This design was run with modified .lib files in place of the original ASAP7 PDK's. Gate delays, capacitances and power were changed (see the excerpt below), so these are not the results of the original ASAP7. The PDK's .lef, .gds and wire RC files are unchanged.

===== src/rtl/rob_commit_unit.sv =====
// rob_commit_unit: in-order retirement stage behind the ROB queue.
// Pops a completed head entry each cycle. A popped entry updates the architectural
// rename map and frees its superseded physical tag. A mispredict produces a
// one-cycle flush with a redirect PC. A halt stops retirement until reset.
module rob_commit_unit #(
  parameter int ARCH_W = 5,
  parameter int PHYS_W = 6,
  parameter int PC_W = 32,
  localparam int ENTRY_W = 4 + ARCH_W + 2 * PHYS_W + PC_W
) (
  input  logic               clk,
  input  logic               reset,
  input  logic [ENTRY_W-1:0] robEntry_IN,
  input  logic               robEmpty_IN,
  output logic               robPop_OUT,
  input  logic               freeFull_IN,
  output logic               freePush_OUT,
  output logic [PHYS_W-1:0]  freeData_OUT,
  output logic               archWrEn_OUT,
  output logic [ARCH_W-1:0]  archWrIdx_OUT,
  output logic [PHYS_W-1:0]  archWrData_OUT,
  output logic               flush_OUT,
  output logic [PC_W-1:0]    redirectPC_OUT,
  output logic               halted_OUT,
  output logic [31:0]        commitCount_OUT,
  output logic [31:0]        stallCount_OUT
);

  typedef enum logic [1:0] {RUN, FLUSH, HALTED} state_t;

  state_t stateReg, stateNext;

  logic              flushReg;
  logic              haltedReg;
  logic [PC_W-1:0]   redirectReg;
  logic [31:0]       commitCountReg;
  logic [31:0]       stallCountReg;

  logic              loadRedirect;
  logic              doStall;

  // Head entry fields
  logic              entDone, entMispred, entHalt, entRegWrite;
  logic [ARCH_W-1:0] entArchDest;
  logic [PHYS_W-1:0] entNewPhys, entOldPhys;
  logic [PC_W-1:0]   entTarget;
  logic              entWritesReg;

  assign entDone     = robEntry_IN[ENTRY_W-1];
  assign entMispred  = robEntry_IN[ENTRY_W-2];
  assign entHalt     = robEntry_IN[ENTRY_W-3];
  assign entRegWrite = robEntry_IN[ENTRY_W-4];
  assign entArchDest = robEntry_IN[PC_W + 2 * PHYS_W +: ARCH_W];
  assign entNewPhys  = robEntry_IN[PC_W + PHYS_W +: PHYS_W];
  assign entOldPhys  = robEntry_IN[PC_W +: PHYS_W];
  assign entTarget   = robEntry_IN[PC_W-1:0];

  // A halt ignores regWrite entirely, so it never writes and never waits on the free list.
  assign entWritesReg = entRegWrite & ~entHalt;

  // Next-state and combinational pop/write outputs. These are gated by reset so
  // they stay quiet while reset is asserted.
  always_comb begin
    stateNext      = stateReg;
    robPop_OUT     = 1'b0;
    freePush_OUT   = 1'b0;
    freeData_OUT   = entOldPhys;
    archWrEn_OUT   = 1'b0;
    archWrIdx_OUT  = entArchDest;
    archWrData_OUT = entNewPhys;
    loadRedirect   = 1'b0;
    doStall        = 1'b0;
    case (stateReg)
      RUN: begin
        if (reset && !robEmpty_IN && entDone) begin
          if (entWritesReg && freeFull_IN) begin
            doStall = 1'b1;
          end else begin
            robPop_OUT = 1'b1;
            if (entHalt) begin
              stateNext = HALTED;
            end else begin
              if (entRegWrite) begin
                archWrEn_OUT = 1'b1;
                freePush_OUT = 1'b1;
              end
              if (entMispred) begin
                loadRedirect = 1'b1;
                stateNext    = FLUSH;
              end
            end
          end
        end
      end
      FLUSH:   stateNext = RUN;
      HALTED:  stateNext = HALTED;
      default: stateNext = RUN;
    endcase
  end

  // State, registered status outputs and the retirement counters.
  always_ff @(posedge clk or negedge reset) begin
    if (!reset) begin
      stateReg       <= RUN;
      flushReg       <= 1'b0;
      haltedReg      <= 1'b0;
      redirectReg    <= '0;
      commitCountReg <= '0;
      stallCountReg  <= '0;
    end else begin
      stateReg  <= stateNext;
      flushReg  <= (stateNext == FLUSH);
      haltedReg <= (stateNext == HALTED);
      if (loadRedirect) begin
        redirectReg <= entTarget;
      end
      if (robPop_OUT) begin
        commitCountReg <= commitCountReg + 32'd1;
      end
      if (doStall) begin
        stallCountReg <= stallCountReg + 32'd1;
      end
    end
  end

  assign flush_OUT       = flushReg;
  assign redirectPC_OUT  = redirectReg;
  assign halted_OUT      = haltedReg;
  assign commitCount_OUT = commitCountReg;
  assign stallCount_OUT  = stallCountReg;

endmodule


===== config.mk =====
export PLATFORM = asap7
export DESIGN_NAME = rob_commit_unit
export DESIGN_NICKNAME = d
export VERILOG_FILES = /design/src/rtl/rob_commit_unit.sv
export SDC_FILE = /design/constraint.sdc
export NUM_CORES = 1
export LEC_CHECK = 0
export BUFFER_PORTS_ARGS = -buffer_cell BUFx4_ASAP7_75t_R
export CAP_MARGIN = 20
export CORE_MARGIN = 1.5
export CORE_UTILIZATION = 35
export CORNER = TC
export DETAILED_ROUTE_END_ITERATION = 8
export HOLD_SLACK_MARGIN = 12.0
export MAX_ROUTING_LAYER = M5
export SLEW_MARGIN = 20
export SYNTH_ARGS = -nofsm -noshare
export SYNTH_HDL_FRONTEND = slang
export SYNTH_SLANG_ARGS = --single-unit
export TC_NLDM_LIB_FILES = /design/modified/asap7sc7p5t_AO_RVT_TT_nldm_211120.lib /design/modified/asap7sc7p5t_INVBUF_RVT_TT_nldm_220122.lib /design/modified/asap7sc7p5t_OA_RVT_TT_nldm_211120.lib /design/modified/asap7sc7p5t_SIMPLE_RVT_TT_nldm_211120.lib /design/modified/asap7sc7p5t_SEQ_RVT_TT_nldm_220123.lib

===== constraint.sdc =====
# times in ps, capacitances in fF
create_clock -name clk -period 550 [get_ports clk]
set_clock_uncertainty 20 [all_clocks]
set_input_delay 55 -clock clk [delete_from_list [all_inputs] [get_ports clk]]
set_output_delay 55 -clock clk [all_outputs]
set_load 0.5 [all_outputs]

===== asap7_excerpts/config.mk =====
# Excerpt of asap7/config.mk
# The design's config.mk overrides what is set with ?=.
export DONT_USE_CELLS          = *x1p*_ASAP7* *xp*_ASAP7*
export DONT_USE_CELLS          += SDF* ICG*
export IO_PLACER_H             ?= M4
export IO_PLACER_V             ?= M5
export PLACE_DENSITY ?= 0.60
export MIN_ROUTING_LAYER       ?= M2
export MIN_CLK_ROUTING_LAYER   ?= M4
export MAX_ROUTING_LAYER       ?= M7

===== asap7_excerpts/tech.lef =====
# Excerpt of asap7/lef/asap7_tech_1x_201209.lef
LAYER M2
  TYPE ROUTING ;
  DIRECTION HORIZONTAL ;
  WIDTH 0.018 ;
  PITCH 0.045 0.036 ;
END M2
LAYER M3
  TYPE ROUTING ;
  DIRECTION VERTICAL ;
  PITCH 0.036 ;
  WIDTH 0.018 ;
END M3
LAYER M4
  TYPE ROUTING ;
  DIRECTION HORIZONTAL ;
  PITCH 0.048 ;
  WIDTH 0.024 ;
END M4
LAYER M5
  TYPE ROUTING ;
  DIRECTION VERTICAL ;
  PITCH 0.048 ;
  WIDTH 0.024 ;
END M5
LAYER M6
  TYPE ROUTING ;
  DIRECTION HORIZONTAL ;
  PITCH 0.064 ;
  WIDTH 0.032 ;
END M6
LAYER M7
  TYPE ROUTING ;
  DIRECTION VERTICAL ;
  PITCH 0.064 ;
  WIDTH 0.032 ;
  TYPE ROUTING ;
  DIRECTION VERTICAL ;
END M7
# Excerpt of asap7/lef/asap7sc7p5t_28_R_1x_220121a.lef
SITE asap7sc7p5t
  CLASS CORE ;
  SIZE 0.054 BY 0.270 ;
END asap7sc7p5t

===== asap7_excerpts/setRC.tcl =====
# Excerpt of asap7/setRC.tcl
# Resistance in kohm and capacitance in fF, per um of wire. Final timing uses extracted values instead.
set_layer_rc -layer M2 -resistance 4.62311E-02 -capacitance 1.84542E-01
set_layer_rc -layer M3 -resistance 3.63251E-02 -capacitance 1.53955E-01
set_layer_rc -layer M4 -resistance 2.03083E-02 -capacitance 1.89434E-01
set_layer_rc -layer M5 -resistance 1.93005E-02 -capacitance 1.71593E-01
set_layer_rc -layer M6 -resistance 1.18619E-02 -capacitance 1.76146E-01
set_layer_rc -layer M7 -resistance 1.25311E-02 -capacitance 1.47030E-01
set_wire_rc -signal -resistance 3.23151E-02 -capacitance 1.73323E-01
set_wire_rc -clock -resistance 5.13971E-02 -capacitance 1.44549E-01

===== asap7_excerpts/modified/cells.lib =====
/* Modified .lib (not the original ASAP7 values) */
/* Excerpt of the modified library that the flow read. Cells: for some kinds of gate, the type with
   the most instances after synthesis of run 1. It also covers part of the worst setup path after
   layout of run 1. Some of that path's arcs have their delay table, with only the index points near
   the path's slews and loads. Further tables are examples, with their first few index points only.
   Units and nominal conditions, the same in each file, are given once. Other cells, attributes and
   tables are omitted. */
/* /design/modified/asap7sc7p5t_AO_RVT_TT_nldm_211120.lib (modified) */
library (asap7sc7p5t_AO_RVT_TT_nldm_211120) {
  delay_model : table_lookup;
  capacitive_load_unit (1,ff);
  leakage_power_unit : "1pW";
  time_unit : "1ps";
  voltage_unit : "1V";
  nom_voltage : 0.7;
  lu_table_template (delay_template_7x7_x1) {
    variable_1 : input_net_transition;
    variable_2 : total_output_net_capacitance;
  }
  cell (AO21x1_ASAP7_75t_R) {
    area : 0.08748;
    leakage_power () {
      value : 71.5865;
    }
    pin (Y) {
      direction : output;
      function : "(A1 * A2) + (B)";
      timing () {
        related_pin : "A1";
        timing_sense : positive_unate;
        timing_type : combinational;
        cell_rise (delay_template_7x7_x1) {
          index_1 ("5, 10");
          index_2 ("0.72, 1.44, 2.88");
          values ( \
            "27.0939, 32.4117, 42.0748", \
            "28.8942, 34.2094, 43.8636" \
          );
        }
      }
    }
    pin (A1) {
      direction : input;
      capacitance : 0.43926;
    }
    pin (A2) {
      direction : input;
      capacitance : 0.450316;
    }
    pin (B) {
      direction : input;
      capacitance : 0.450882;
    }
  }
}
/* /design/modified/asap7sc7p5t_INVBUF_RVT_TT_nldm_220122.lib (modified) */
library (asap7sc7p5t_INVBUF_RVT_TT_nldm_211120) {
  lu_table_template (delay_template_7x7_x1) {
    variable_1 : input_net_transition;
    variable_2 : total_output_net_capacitance;
  }
  power_lut_template (power_template_7x7_x1) {
    variable_1 : input_transition_time;
    variable_2 : total_output_net_capacitance;
  }
  cell (BUFx2_ASAP7_75t_R) {
    area : 0.0729;
    leakage_power () {
      value : 96.8625;
    }
    pin (Y) {
      direction : output;
      function : "A";
    }
    pin (A) {
      direction : input;
      capacitance : 0.539622;
    }
  }
  cell (BUFx4_ASAP7_75t_R) {
    area : 0.10206;
    pin (Y) {
      direction : output;
      function : "A";
      timing () {
        related_pin : "A";
        timing_sense : positive_unate;
        timing_type : combinational;
        cell_rise (delay_template_7x7_x1) {
          index_1 ("10, 20, 40");
          index_2 ("2.88, 5.76");
          values ( \
            "36.0805, 41.7503", \
            "41.1475, 46.5553", \
            "50.5671, 55.9755" \
          );
        }
      }
    }
    pin (A) {
      direction : input;
      capacitance : 0.544139;
    }
  }
  cell (INVx1_ASAP7_75t_R) {
    area : 0.04374;
    leakage_power () {
      value : 23.0215;
    }
    pin (Y) {
      direction : output;
      function : "!A";
      timing () {
        related_pin : "A";
        timing_sense : negative_unate;
        timing_type : combinational;
        cell_rise (delay_template_7x7_x1) {
          index_1 ("10, 20, 40");
          index_2 ("1.44, 2.88");
          values ( \
            "15.5653, 23.1993", \
            "20.4599, 28.3606", \
            "27.7361, 37.8364" \
          );
        }
      }
      internal_power () {
        related_pin : "A";
        rise_power (power_template_7x7_x1) {
          index_1 ("5, 10, 20");
          index_2 ("0.72, 1.44");
          values ( \
            "0.127655, 0.130995", \
            "0.122049, 0.1252", \
            "0.120083, 0.122075" \
          );
        }
      }
    }
    pin (A) {
      direction : input;
      capacitance : 0.626127;
    }
  }
}
/* /design/modified/asap7sc7p5t_OA_RVT_TT_nldm_211120.lib (modified) */
library (asap7sc7p5t_OA_RVT_TT_nldm_211120) {
  lu_table_template (delay_template_7x7_x1) {
    variable_1 : input_net_transition;
    variable_2 : total_output_net_capacitance;
  }
  cell (OAI21x1_ASAP7_75t_R) {
    area : 0.11664;
    leakage_power () {
      value : 134.482;
    }
    pin (Y) {
      direction : output;
      function : "(!A1 * !A2) + (!B)";
      timing () {
        related_pin : "A1";
        timing_sense : negative_unate;
        timing_type : combinational;
        cell_rise (delay_template_7x7_x1) {
          index_1 ("5, 10, 20");
          index_2 ("0.72, 1.44, 2.88");
          values ( \
            "15.6007, 19.9039, 28.4442", \
            "17.8914, 22.2378, 30.8319", \
            "22.6428, 27.2147, 35.8388" \
          );
        }
      }
    }
    pin (A1) {
      direction : input;
      capacitance : 1.13465;
    }
    pin (A2) {
      direction : input;
      capacitance : 0.971547;
    }
    pin (B) {
      direction : input;
      capacitance : 1.2757;
    }
  }
}
/* /design/modified/asap7sc7p5t_SIMPLE_RVT_TT_nldm_211120.lib (modified) */
library (asap7sc7p5t_SIMPLE_RVT_TT_nldm_211120) {
  lu_table_template (delay_template_7x7_x1) {
    variable_1 : input_net_transition;
    variable_2 : total_output_net_capacitance;
  }
  power_lut_template (power_template_7x7_x1) {
    variable_1 : input_transition_time;
    variable_2 : total_output_net_capacitance;
  }
  cell (AND2x2_ASAP7_75t_R) {
    area : 0.08748;
    leakage_power () {
      value : 137.803;
    }
    pin (Y) {
      direction : output;
      function : "(A * B)";
    }
    pin (A) {
      direction : input;
      capacitance : 0.478493;
    }
    pin (B) {
      direction : input;
      capacitance : 0.521059;
    }
  }
  cell (AND3x1_ASAP7_75t_R) {
    area : 0.08748;
    pin (Y) {
      direction : output;
      function : "(A * B * C)";
      timing () {
        related_pin : "C";
        timing_sense : positive_unate;
        timing_type : combinational;
        cell_rise (delay_template_7x7_x1) {
          index_1 ("20, 40");
          index_2 ("0.72, 1.44, 2.88");
          values ( \
            "34.1069, 38.9965, 47.4401", \
            "37.9084, 42.918, 51.4884" \
          );
        }
      }
    }
    pin (A) {
      direction : input;
      capacitance : 0.583857;
    }
    pin (B) {
      direction : input;
      capacitance : 0.547485;
    }
    pin (C) {
      direction : input;
      capacitance : 0.546767;
    }
  }
  cell (NAND2x1_ASAP7_75t_R) {
    area : 0.08748;
    leakage_power () {
      value : 73.9008;
    }
    pin (Y) {
      direction : output;
      function : "(!A) + (!B)";
      timing () {
        related_pin : "A";
        timing_sense : negative_unate;
        timing_type : combinational;
        cell_fall (delay_template_7x7_x1) {
          index_1 ("20, 40, 80");
          index_2 ("0.72, 1.44");
          values ( \
            "18.1888, 22.4709", \
            "22.6103, 27.8886", \
            "27.8477, 35.0771" \
          );
        }
      }
    }
    pin (A) {
      direction : input;
      capacitance : 1.17832;
    }
    pin (B) {
      direction : input;
      capacitance : 1.17849;
    }
  }
  cell (NOR2x1_ASAP7_75t_R) {
    area : 0.08748;
    leakage_power () {
      value : 73.0359;
    }
    pin (Y) {
      direction : output;
      function : "(!A * !B)";
      timing () {
        related_pin : "A";
        timing_sense : negative_unate;
        timing_type : combinational;
        cell_rise (delay_template_7x7_x1) {
          index_1 ("5, 10, 20");
          index_2 ("0.72, 1.44");
          values ( \
            "17.4728, 22.7547", \
            "20.3035, 25.6272", \
            "24.7979, 30.7217" \
          );
        }
      }
    }
    pin (A) {
      direction : input;
      capacitance : 1.13154;
    }
    pin (B) {
      direction : input;
      capacitance : 1.14941;
    }
  }
  cell (OR3x1_ASAP7_75t_R) {
    area : 0.08748;
    leakage_power () {
      value : 74.0899;
    }
    pin (Y) {
      direction : output;
      function : "(A) + (B) + (C)";
      timing () {
        related_pin : "B";
        timing_sense : positive_unate;
        timing_type : combinational;
        cell_fall (delay_template_7x7_x1) {
          index_1 ("20, 40");
          index_2 ("2.88, 5.76, 11.52, 23.04");
          values ( \
            "46.9656, 58.9072, 81.1019, 124.545", \
            "52.2699, 64.2504, 86.4336, 129.868" \
          );
        }
      }
    }
    pin (A) {
      direction : input;
      capacitance : 0.490952;
    }
    pin (B) {
      direction : input;
      capacitance : 0.459041;
    }
    pin (C) {
      direction : input;
      capacitance : 0.459279;
    }
  }
  cell (TIEHIx1_ASAP7_75t_R) {
    area : 0.04374;
    leakage_power () {
      value : 0.57871;
    }
    pin (H) {
      direction : output;
      function : "1";
    }
  }
  cell (XNOR2x2_ASAP7_75t_R) {
    area : 0.16038;
    leakage_power () {
      value : 153.749;
    }
    pin (Y) {
      direction : output;
      function : "(A * B) + (!A * !B)";
      timing () {
        related_pin : "A";
        timing_sense : positive_unate;
        timing_type : combinational;
        when : "B";
        cell_rise (delay_template_7x7_x1) {
          index_1 ("5, 10, 20");
          index_2 ("1.44, 2.88, 5.76");
          values ( \
            "29.4942, 34.4718, 43.0199", \
            "31.0493, 36.0262, 44.576", \
            "34.0773, 39.0377, 47.5556" \
          );
        }
      }
      internal_power () {
        related_pin : "B";
        when : "!A";
        rise_power (power_template_7x7_x1) {
          index_1 ("5, 10");
          index_2 ("1.44, 2.88");
          values ( \
            "0.842269, 0.85575", \
            "0.835459, 0.848381" \
          );
        }
      }
    }
    pin (A) {
      direction : input;
      capacitance : 0.943475;
    }
    pin (B) {
      direction : input;
      capacitance : 0.912138;
    }
  }
}
/* /design/modified/asap7sc7p5t_SEQ_RVT_TT_nldm_220123.lib (modified) */
library (asap7sc7p5t_SEQ_RVT_TT_nldm_220123) {
  lu_table_template (delay_template_7x7) {
    variable_1 : input_net_transition;
    variable_2 : total_output_net_capacitance;
  }
  power_lut_template (passive_power_template_7x1) {
    variable_1 : input_transition_time;
  }
  cell (DFFASRHQNx1_ASAP7_75t_R) {
    area : 0.37908;
    leakage_power () {
      value : 213.531;
    }
    pin (QN) {
      direction : output;
      function : "IQN";
      timing () {
        related_pin : "CLK";
        timing_sense : non_unate;
        timing_type : rising_edge;
        cell_rise (delay_template_7x7) {
          index_1 ("40, 80");
          index_2 ("2.88, 5.76");
          values ( \
            "96.855, 114.912", \
            "106.97, 125.027" \
          );
        }
      }
    }
    pin (CLK) {
      direction : input;
      capacitance : 0.425867;
      internal_power () {
        when : "(!D * !RESETN * !SETN * !QN)";
        rise_power (passive_power_template_7x1) {
          index_1 ("5, 10, 20");
          values ( \
            "0.368479, 0.364469, 0.357735" \
          );
        }
      }
    }
    pin (D) {
      direction : input;
      capacitance : 0.516745;
    }
    pin (RESETN) {
      direction : input;
      capacitance : 0.680607;
    }
    pin (SETN) {
      direction : input;
      capacitance : 0.993094;
    }
    ff (IQN,IQNN) {
      clear : "!SETN";
      clocked_on : "CLK";
      next_state : "!D";
      preset : "!RESETN";
    }
  }
}

The following results are with the modified .lib, not the original.
# Word-level counts from Yosys, hierarchy flattened
# Cells that the tools add are included.
# totals
register_bits,100
latchBits,0
ram_bits,0
in_bits,57
output_inout_bits,118
memories,0
elab_cells,39
romBits,0
# classes
n_mux,21
n_eq_ne,3
magnitude_cmp,0
shift,0
multipliers,0
reduce_logical,5
add_sub_neg,2
n_div,0
n_bitwise,2
# ops
op,count
adder 32 x 1 -> 32 bit (second input constant),2
2-to-1 mux 1 bit,16
2-to-1 mux 2 bit,4
== test 2 bit (second input constant),2
case mux 2 bit (2 select lines),1
logical AND 1 bit,3
== test 2 x 1 -> 1 bit (second input constant),1
zero test 2 bit,1
bitwise AND 1 bit,1
zero test 1 bit,1
inverter 1 bit,1

# Depth between registers and ports, before layout
# Gate-level depths: netlist of run 1.
# depth
word_depth,7
depth_mapped,7
mapped_depth_nobuf,5

# Least setup slack after synthesis of run 1
# OpenSTA, ideal clock, no wires.
# synth_path
kind,flip-flop to flip-flop
start,"register stallCountReg[4], in the netlist stallCount_OUT[4]"
end,"register stallCountReg[21], in the netlist stallCount_OUT[21]"
n_path_buf,1
stages_incl_launch_ff,7
t_required_ps,494.7
setup_time_ps,35.3
period_less_slack_ps,413.6
arrival_ps,358.3
path_slack_ps,136.4
path_cell_list,DFFASRHQNx1 OR4x1 OR4x1 OR4x2 BUFx6f OR4x1 XNOR2x1
# synth_between
elab_chain_cells,1
# synth_lines
element,line,source
start: declaration,37,logic [31:0] stallCountReg;
start signal: assignment,121,stallCountReg <= stallCountReg + 32'd1;
adder 32 x 1 -> 32 bit,121,
# Every way passes these cells.
# A chain may end at the register's enable or synchronous reset.

# Use of the excerpt's cells after synthesis of run 1
# synth_cell_usage
cell_type,count,total_area_um2
INVx1,101,4.418
DFFASRHQNx1,98,37.150
OR3x1,40,3.499
XNOR2x2,39,6.255
AND2x2,36,3.149
AO21x1,31,2.712
BUFx2,22,1.604
NOR2x1,7,0.612
OAI21x1,4,0.467
AND3x1,2,0.175
NAND2x1,2,0.175
TIEHIx1,1,0.044
other types (14),95,11.591
all cells,478,71.850

# Worst setup path after layout of run 1, arc by arc
# With extracted wires. A load is pins plus wire; the timer also models wire resistance, so a delay can differ from the table's value at that load.
# layout_path_start
kind,flip-flop to output port
launch_clk_at_ps,97.2
# layout_arcs
cell_type,arc,edges,input_wire_delay_ps,input_transition_ps,fanout,load_cap_fF,cell_delay_ps
DFFASRHQNx1,CLK->QN,rise->rise,0.0,40.8,3,2.98,97.6
NAND2x1,A->Y,rise->fall,0.3,51.9,2,1.17,27.8
OR3x1,B->Y,fall->fall,0.0,30.5,10,6.61,64.2
OR2x2,B->Y,fall->fall,1.1,62.1,4,2.82,47.8
INVx1,A->Y,fall->rise,0.1,20.1,3,2.25,24.9
AND3x1,C->Y,rise->rise,0.2,32.8,2,1.55,42.1
BUFx4,A->Y,rise->rise,0.2,27.1,1,1.06,41.1
# layout_path_end
arrival_ps,444.6
t_required_ps,475.0
path_slack_ps,30.4

The following results are with the modified .lib, not the original.
==> results of run 1 <==
per-layer routing:
layer	vias up	wire, µm	GRT usage, %
M2	2809	591	13.40
M3	304	815	13.90
M4	141	118	1.978
M1	1952	-	-
M7	-	0	-
M6	0	0	-
M5	0	131	3.520
cells in the final DEF (no fill, tap or decap), types with 3 or more instances in the layout:
master,count
DFFASRHQNx1,98
OR4x1,33
XNOR2x1,20
INVx4,3
TIEHIx1,98
OR5x1,16
BUFx2,68
OR2x2,8
BUFx10,3
BUFx3,3
OAI21x1,4
INVx1,101
OR3x1,40
AO21x1,31
XNOR2x2,39
AND2x2,36
NOR2x1,7
BUFx4,149
logic make-up (layout without fill, tap and decap cells):
| family | count (synthesis) | in the layout | share of synthesized area, % |
|---|---|---|---|
| buffers and inverters | 134 | 331 | 10.25 |
| flip-flops | 98 | 98 | 51.70 |
| other | 1 | 98 | 0.06088 |
| AO/OA/AOI/OAI | 38 | 38 | 4.870 |
| XOR/XNOR | 59 | 59 | 13.58 |
| AND/OR/NAND/NOR | 148 | 148 | 19.54 |
cells in the mapped netlist:
library cell,instances
OAI21x1,4
NAND3x1,1
AND3x1,2
OR4x1,33
OR2x2,8
AND2x2,36
BUFx4f,1
BUFx6f,6
NAND2x1,2
OA21x2,1
OR4x2,2
AO21x2,1
DFFASRHQNx1,98
BUFx2,22
OR3x1,40
TIEHIx1,1
XNOR2x2,39
NOR2x1,7
AOI21x1,1
XNOR2x1,20
INVx4,1
OR5x1,16
BUFx3,3
AO21x1,31
OR3x2,1
INVx1,101
registers in the layout, summed over array words and instances, names as in the netlist:
signal	flops
redirectPC_OUT	32
commitCount_OUT	32
halted_OUT	1
stateReg	1
stallCount_OUT	32
how the worst min path moves through the flow:
| stage | startpoint | endpoint | slack (ps) | cells after the start |
|---|---|---|---|---|
| floorplan | reset | commitCount_OUT[0] | 8 | 0 |
| global placement | commitCount_OUT[31] | commitCount_OUT[31] | 69 | 2 |
| detailed placement | halted_OUT | halted_OUT | 71 | 1 |
| CTS | robEntry_IN[19] | redirectPC_OUT[19] | 19 | 4 |
| global route | robEntry_IN[13] | redirectPC_OUT[13] | 18 | 4 |
| finish | reset | commitCount_OUT[13] | 21 | 3 |
power groups by stage:
stage               combinational [W]  sequential, W  clock, W
global route                0.0000687       0.000193  0.000157
CTS                         0.0000638       0.000192  0.000151
global placement            0.0000530       0.000199         0
finish                      0.0000656       0.000192  0.000148
floorplan                   0.0000254       0.000198         0
detailed placement          0.0000533       0.000199         0
layout make-up:
cell class / instances / area, µm² / share of cell area, %
sequential: 98 / 37.15 / 37.79
multi-input combinational: 245 / 27.29 / 27.77
timing repair buffer: 213 / 20.15 / 20.50
inverter: 102 / 4.505 / 4.583
tie: 98 / 4.287 / 4.361
tap: 104 / 3.033 / 3.085
clock buffer: 12 / 1.531 / 1.557
clock inverter: 4 / 0.3499 / 0.3560
stage by stage:
stage / worst slack [ps] / cells
global placement: 92.48 / 790
CTS: 22.54 / 874
finish: 30.36 / 876
detailed placement: 85.49 / 790
floorplan: 136.4 / 575
global route: 4.027 / 876
tightest hold or removal path, stage by stage:
cell and delay, ps:
BUFx2 19, BUFx4 36, BUFx3 88
repair_timing:
action / CTS / global route
hold buffers: 68 / 0
setup endpoints to repair: 0 / 0
hold endpoints to repair: 78 / 0
==> results_dict.tcl, run 1 <==
set metrics [dict create \
    synth_area_leaders "DFFASRHQNx1, XNOR2x2, INVx1, OR3x1, XNOR2x1" \
    startpoint "halted_OUT" \
    hold_ws_ps 21.01 \
    crit_cells 6 \
    antenna-diode-count 0 \
    crit_fanout 10 \
    clkPwrFrac_pct 36.4 \
    clock-sinks 98 \
    ctsResizeCount 0 \
    dr.pass1.iters 3 \
    worstPathArrival_ps 445 \
    rows 52 \
    cp.required_ps 475 \
    clkTransAtPathRegs_ps 41 \
    slew_headroom_pct 38.80 \
    placedInstanceArea_um2 90.82 \
    die-height_um 17.33 \
    cts_tree "done" \
    status "complete, no violations" \
    grt_pass1_wl_mm 2.590 \
    area_growth_pct 36.81 \
    dp_hpwl_mm 1.250 \
    start_util_pct 35.76 \
    ant_nets 0 \
    drt_iter0_drc 136 \
    drive_gt1_share_pct 41.19 \
    setup_viol 0 \
    max_cap_violations 0 \
    clk_latency_ps 97 \
    fillerInstances 1026 \
    p_switching_w 0.00009608 \
    fin_crit_ps 519.6 \
    power_density_nw_per_um2 4126 \
    internal_power_w 0.0003094 \
    grt_max_degree 54 \
    timing.rr.end "redirectPC_OUT[5]" \
    synth_largest_area_cell "DFFASRHQNx1" \
    pin_count 175 \
    synth_warnings 1 \
    ys_ff_latch 98 \
    cp-end-kind "output port" \
    fin_tns_setup_ps 0 \
    post-route-period-util_pct 94.48 \
    die_w_um 17.33 \
    vias_per_cell 5.943 \
    routed_wl_mm 1.656 \
    seq_power_share_pct 47.4 \
    slowest_delay_ps 98 \
    ir_drop_mv 1.857 \
    track_usage_pct 8.723 \
    pwr-share-comb_pct 16.2 \
    r2r-start "halted_OUT" \
    route.detailed.drc 0 \
    fin_area_um2 98.30 \
    tightest_slew_ps 195.8 \
    die_area_um2 300.2 \
    syn_area_per_cell_um2 0.1503 \
    hold_violations 0 \
    crit_type "register to output port" \
    synth.distinct_cells 26 \
    swShare_pct 23.69 \
    clock.fmax_mhz 1924 \
    gp_congestion 0.6241 \
    cts_buffer_depth 2 \
    cp_slowest_cell "DFFASRHQNx1" \
    cts-root-buf "BUFx4" \
    port_buffers 140 \
    routedWlPerCell_um 1.890 \
    vias 5206 \
    r2r_slack_ps 77 \
    crit_chain "NAND2x1 -> OR3x1 -> OR2x2 -> INVx1 -> AND3x1 -> BUFx4" \
    p_leak_nw 59.92 \
    cts_buffers 9 \
    synthCells 478 \
    nNetsFinal 824 \
    rsz0062_at_grt "false" \
    cp-endpoint "archWrEn_OUT" \
    grt_pass1_vias 5151 \
    cp-start-kind "register" \
    cts_setup_buffers 0 \
    grt_remaining_overflow 0 \
    finalMaxSlewViolations 0 \
    path_buf_inv 2 \
    seq_area_frac_synth_pct 51.70 \
    synth_top_area_share_pct 51.70 \
    core_um2 200.9 \
    final_core_util_pct 48.93 \
    cts.htree.levels 3 \
    hold_class "input port to asynchronous set/reset pin" \
    crit_family "simple AND/OR/NAND/NOR gates" \
    finalPower_w 0.0004056 \
    synth_area_um2 71.85 \
    r2r_cells 5 \
]
(Power assumes the default switching activity.)
==> inputs of run 2 (changes only) <==
CTS_BUF_LIST = BUFx2_ASAP7_75t_R   (was not set)
The following results are with the modified .lib, not the original.
==> results_dict.tcl, run 2 (synthesis results as in run 1) <==
set metrics [dict create \
    cts_buffers 9 \
    grt_pass1_vias 5289 \
    cp-end-kind "register" \
    post-route-period-util_pct 93.86 \
    r2r_slack_ps 34 \
    clock.fmax_mhz 1937 \
    track_usage_pct 8.956 \
    cp_slowest_cell "DFFASRHQNx1" \
    cts.htree.levels 3 \
    final_common_cell "BUFx4" \
    place_ws_ps 85.49 \
    routed_wl_mm 1.688 \
    dr.pass1.iters 4 \
    crit_fanout 33 \
    ir_drop_mv 1.291 \
    cts_buffer_depth 2 \
    rows 52 \
    die_w_um 17.33 \
    cts_tree "done" \
    crit_type "register to register" \
    setup_viol 0 \
    finalMaxSlewViolations 0 \
    fin_tns_setup_ps 0 \
    core_um2 200.9 \
    cp-start-kind "register" \
    vias 5381 \
    antenna-diode-count 0 \
    seq_power_share_pct 53.3 \
    die-height_um 17.33 \
    area_growth_pct 39.55 \
    internal_power_w 0.0002639 \
    swShare_pct 26.86 \
    vias_per_cell 5.900 \
    path_buf_inv 3 \
    nNetsFinal 860 \
    clkPwrFrac_pct 27.7 \
    start_util_pct 35.76 \
    grt_max_degree 54 \
    drive_gt1_share_pct 43.94 \
    max_cap_violations 0 \
    clock-sinks 98 \
    ant_nets 0 \
    slowest_delay_ps 101 \
    cp.required_ps 616 \
    hold_violations 0 \
    clk_latency_ps 106 \
    status "complete, no violations" \
    port_buffers 140 \
    pwr-share-comb_pct 19.1 \
    clkTransAtPathRegs_ps 65 \
    tightest_slew_ps 200.4 \
    route.detailed.drc 0 \
    die_area_um2 300.2 \
    drt_iter0_drc 139 \
    p_switching_w 0.00009695 \
    crit_chain "NAND2x1 -> OR3x2 -> BUFx3 -> OR4x2 -> INVx4 -> AO21x2 -> BUFx2" \
    setup_ws_ps 33.77 \
    fin_crit_ps 516.2 \
    hold_class "input port to asynchronous set/reset pin" \
    routedWlPerCell_um 1.851 \
    final_cell_mix "BUFx4, BUFx2, INVx1, DFFASRHQNx1, TIEHIx1" \
    slew_headroom_pct 37.36 \
    p_leak_nw 62.33 \
    power_density_nw_per_um2 3600 \
    dp_hpwl_mm 1.250 \
    cts-root-buf "BUFx2" \
    worstPathArrival_ps 583 \
    gp_congestion 0.6241 \
    grt_remaining_overflow 0 \
    crit_family "simple AND/OR/NAND/NOR gates" \
    pin_count 175 \
    grt_pass1_wl_mm 2.664 \
    rsz0062_at_grt "false" \
]
## run 2: cell types whose count changed in the layout (fill, tap and decap cells not counted)
cell / before / now
BUFx10: 3 / 0
BUFx3: 3 / 5
BUFx4: 149 / 140
OR3x1: 40 / 39
INVx2: 0 / 3
OR3x2: 1 / 2
BUFx2: 68 / 111
## run 2: metrics by stage
step                area [µm²]  hold WS (ps)  util (%)  power [W]  instances
floorplan                76.09         7.912         -  0.0002237        575
global placement         90.82         69.04     45.20  0.0002521        790
detailed placement       90.82         71.30     45.20  0.0002525        790
CTS                      99.44         19.32     49.49  0.0003628        908
global route             100.3         20.54     49.91  0.0003745        912
finish                   100.3         28.42     49.91  0.0003609        912
## run 2: metal layers
metal	routed length (µm)	share of wire [%]	up-vias	track usage (%)
M3	850	50	316	14.43
M1	-	-	2022	-
M5	124	7.3	0	3.200
M7	0	0	-	-
M6	0	0	0	-
M2	579	34	2894	13.63
M4	132	7.8	149	2.378
## run 2: area by class of cell
class / instances / area (µm²)
fill: 1032 / 100.6
multi-input combinational: 245 / 27.31
clock buffer: 9 / 0.6561
sequential: 98 / 37.15
tap: 104 / 3.033
inverter: 102 / 4.505
tie: 98 / 4.287
clock inverter: 7 / 0.5249
timing repair buffer: 249 / 22.80
## run 2: power by group through the flow
| stage | Combinational (W) | Sequential, W | Clock [W] |
|---|---|---|---|
| after floorplan | 0.0000254 | 0.000198 | 0 |
| after global placement | 0.0000530 | 0.000199 | 0 |
| after detailed placement | 0.0000533 | 0.000199 | 0 |
| after CTS | 0.0000668 | 0.000192 | 0.000104 |
| after global routing | 0.0000719 | 0.000193 | 0.000110 |
| final | 0.0000688 | 0.000192 | 0.0000999 |
## run 2: worst paths after layout
kind                            cells past startpoint             endpoint                start
max in group asynchronous                           7   redirectPC_OUT[20]                reset
worst min register to register                      2  commitCount_OUT[26]  commitCount_OUT[25]
worst max register to register                      7    redirectPC_OUT[5]           halted_OUT
worst max-delay path                                7    redirectPC_OUT[5]           halted_OUT
worst min-delay path                                4  commitCount_OUT[10]                reset
min in group clk                                    4    stallCount_OUT[0]      robEntry_IN[49]
## run 2: timing repair
item | in CTS | in global routing
endpoints found under the hold margin | 78 | 0
endpoints found under the setup margin | 0 | 2
setup buffers | 0 | 2
hold buffers | 102 | 0
resized for setup | 0 | 1
## run 2: worst reg2reg max path: stages, from the launching register on
cell and delay [ps]:
DFFASRHQNx1 101, NAND2x1 28, OR3x2 49, BUFx3 39, OR4x2 96, INVx4 74
AO21x2 64, BUFx2 28
==> inputs of run 3 (changes only) <==
CELL_PAD_IN_SITES_DETAIL_PLACEMENT = 0   (was not set)
CELL_PAD_IN_SITES_GLOBAL_PLACEMENT = 1   (was not set)
CORE_UTILIZATION = 42   (was 35)
PLACE_DENSITY_LB_ADDON = 0.1   (was not set)
The following results are with the modified .lib, not the original.
==> results_dict.tcl, run 3 (synthesis results as in run 1) <==
set metrics [dict create \
    drt_iter0_drc 144 \
    power_density_nw_per_um2 3607 \
    route.detailed.drc 0 \
    setup_viol 0 \
    final_common_cell "BUFx4" \
    ant_nets 0 \
    slew_headroom_pct 38.26 \
    tightest_slew_ps 197.6 \
    die-height_um 16.08 \
    routed_wl_mm 1.649 \
    clkTransAtPathRegs_ps 70 \
    cts.htree.levels 3 \
    worstPathArrival_ps 446 \
    crit_chain "NAND2x1 -> OR3x1 -> OR2x2 -> INVx1 -> AND3x1 -> BUFx4" \
    vias_per_cell 5.918 \
    area_growth_pct 38.13 \
    die_area_um2 258.5 \
    cp_slowest_cell "DFFASRHQNx1" \
    grt_max_degree 91 \
    cts-root-buf "BUFx2" \
    crit_type "register to output port" \
    multiInputGateArea_um2 27.29 \
    max_cap_violations 0 \
    pin_count 175 \
    rows 47 \
    fin_tns_setup_ps 0 \
    fillerInstances 914 \
    clock-sinks 98 \
    track_usage_pct 10.16 \
    regArea_um2 37.15 \
    antenna-diode-count 0 \
    p_leak_nw 61.27 \
    clock.fmax_mhz 1919 \
    clk_latency_ps 106 \
    start_util_pct 43.51 \
    hold_violations 0 \
    finalPower_w 0.0003579 \
    grt_pass1_wl_mm 2.623 \
    cp-start-kind "register" \
    grt_remaining_overflow 0 \
    post-route-period-util_pct 94.77 \
    grt_pass1_vias 5195 \
    crit_fanout 10 \
    cp-end-kind "output port" \
    dp_hpwl_mm 1.211 \
    routedWlPerCell_um 1.834 \
    ctsResizeCount 0 \
    dr.pass1.iters 4 \
    vias 5320 \
    finalMaxSlewViolations 0 \
    hold_class "input port to asynchronous set/reset pin" \
    core_um2 165.1 \
    final_core_util_pct 60.10 \
    cts_buffers 9 \
    nNetsFinal 857 \
    die_w_um 16.08 \
    gp_congestion 0.6217 \
    port_buffers 140 \
    status "complete, no violations" \
    fin_crit_ps 521.2 \
    cts_tree "done" \
    ir_drop_mv 1.205 \
    cts_buffer_depth 2 \
    cp.required_ps 475 \
    drive_gt1_share_pct 43.48 \
    final_cell_mix "BUFx4, BUFx2, INVx1, DFFASRHQNx1, TIEHIx1" \
    rsz0062_at_grt "false" \
    slowest_delay_ps 95 \
]
run 3: cell count changes in the layout (fill, tap and decap cells not counted), sizes merged:
cell	delta
BUF	-3
run 3: timing repair:
action	CTS	global route
endpoints found under the setup margin	0	2
endpoints found under the hold margin	132	2
hold buffers	102	2
setup buffers	0	1
run 3: per-stage QoR:
stage / std cells / hold WS [ps] / setup slack [ps] / cell area [µm²]
finish: 899 / 23.99 / 28.76 / 99.25
global route: 899 / 19.58 / 2.772 / 99.25
CTS: 896 / 12.04 / 14.64 / 99.01
global placement: 778 / 43.35 / 36.59 / 90.41
floorplan: 575 / 7.912 / 136.4 / 76.09
detailed placement: 778 / 43.42 / 33.70 / 90.41
run 3: cell type report:
| class | instances | share of cell area, % |
|---|---|---|
| Sequential cell | 98 | 37.43 |
| Multi-Input combinational cell | 245 | 27.50 |
| Timing Repair Buffer | 246 | 22.27 |
| Inverter | 102 | 4.539 |
| Tie cell | 98 | 4.319 |
| Tap cell | 94 | 2.762 |
| Clock buffer | 9 | 0.6611 |
| Clock inverter | 7 | 0.5142 |
run 3: final timing paths:
path	start	end	slack (ps)	cells past startpoint
worst max-delay path	stateReg[0]	freePush_OUT	29	6
worst min-delay path	reset	redirectPC_OUT[4]	24	5
worst max register to register	stateReg[0]	redirectPC_OUT[24]	36	6
worst min register to register	commitCount_OUT[31]	commitCount_OUT[31]	67	2
max in group asynchronous	reset	redirectPC_OUT[1]	388	5
min in group clk	robEntry_IN[49]	stallCount_OUT[0]	26	4
run 3: routing by layer:
metal	GRT usage [%]	wire (µm)	up-vias
M1	-	-	2020
M2	16.72	607	2891
M3	14.32	745	279
M4	3.300	163	130
M5	4.344	132	0
M6	-	0	0
M7	-	0	-
run 3: report_power, final:
part / total, W / internal [W] / switching (W)
registers: 0.000192 / 0.000187 / 0.00000505
logic: 0.0000668 / 0.0000457 / 0.0000210
clock network: 0.0000990 / 0.0000294 / 0.0000696
total: 0.000358 / 0.000262 / 0.0000957
run 3: critical path, delay by kind of cell, from the launching register on:
family                 cells  cell delay (ps)
DFF                        1               95
buffers and inverters      2               71
and+or+nand+nor            4              178
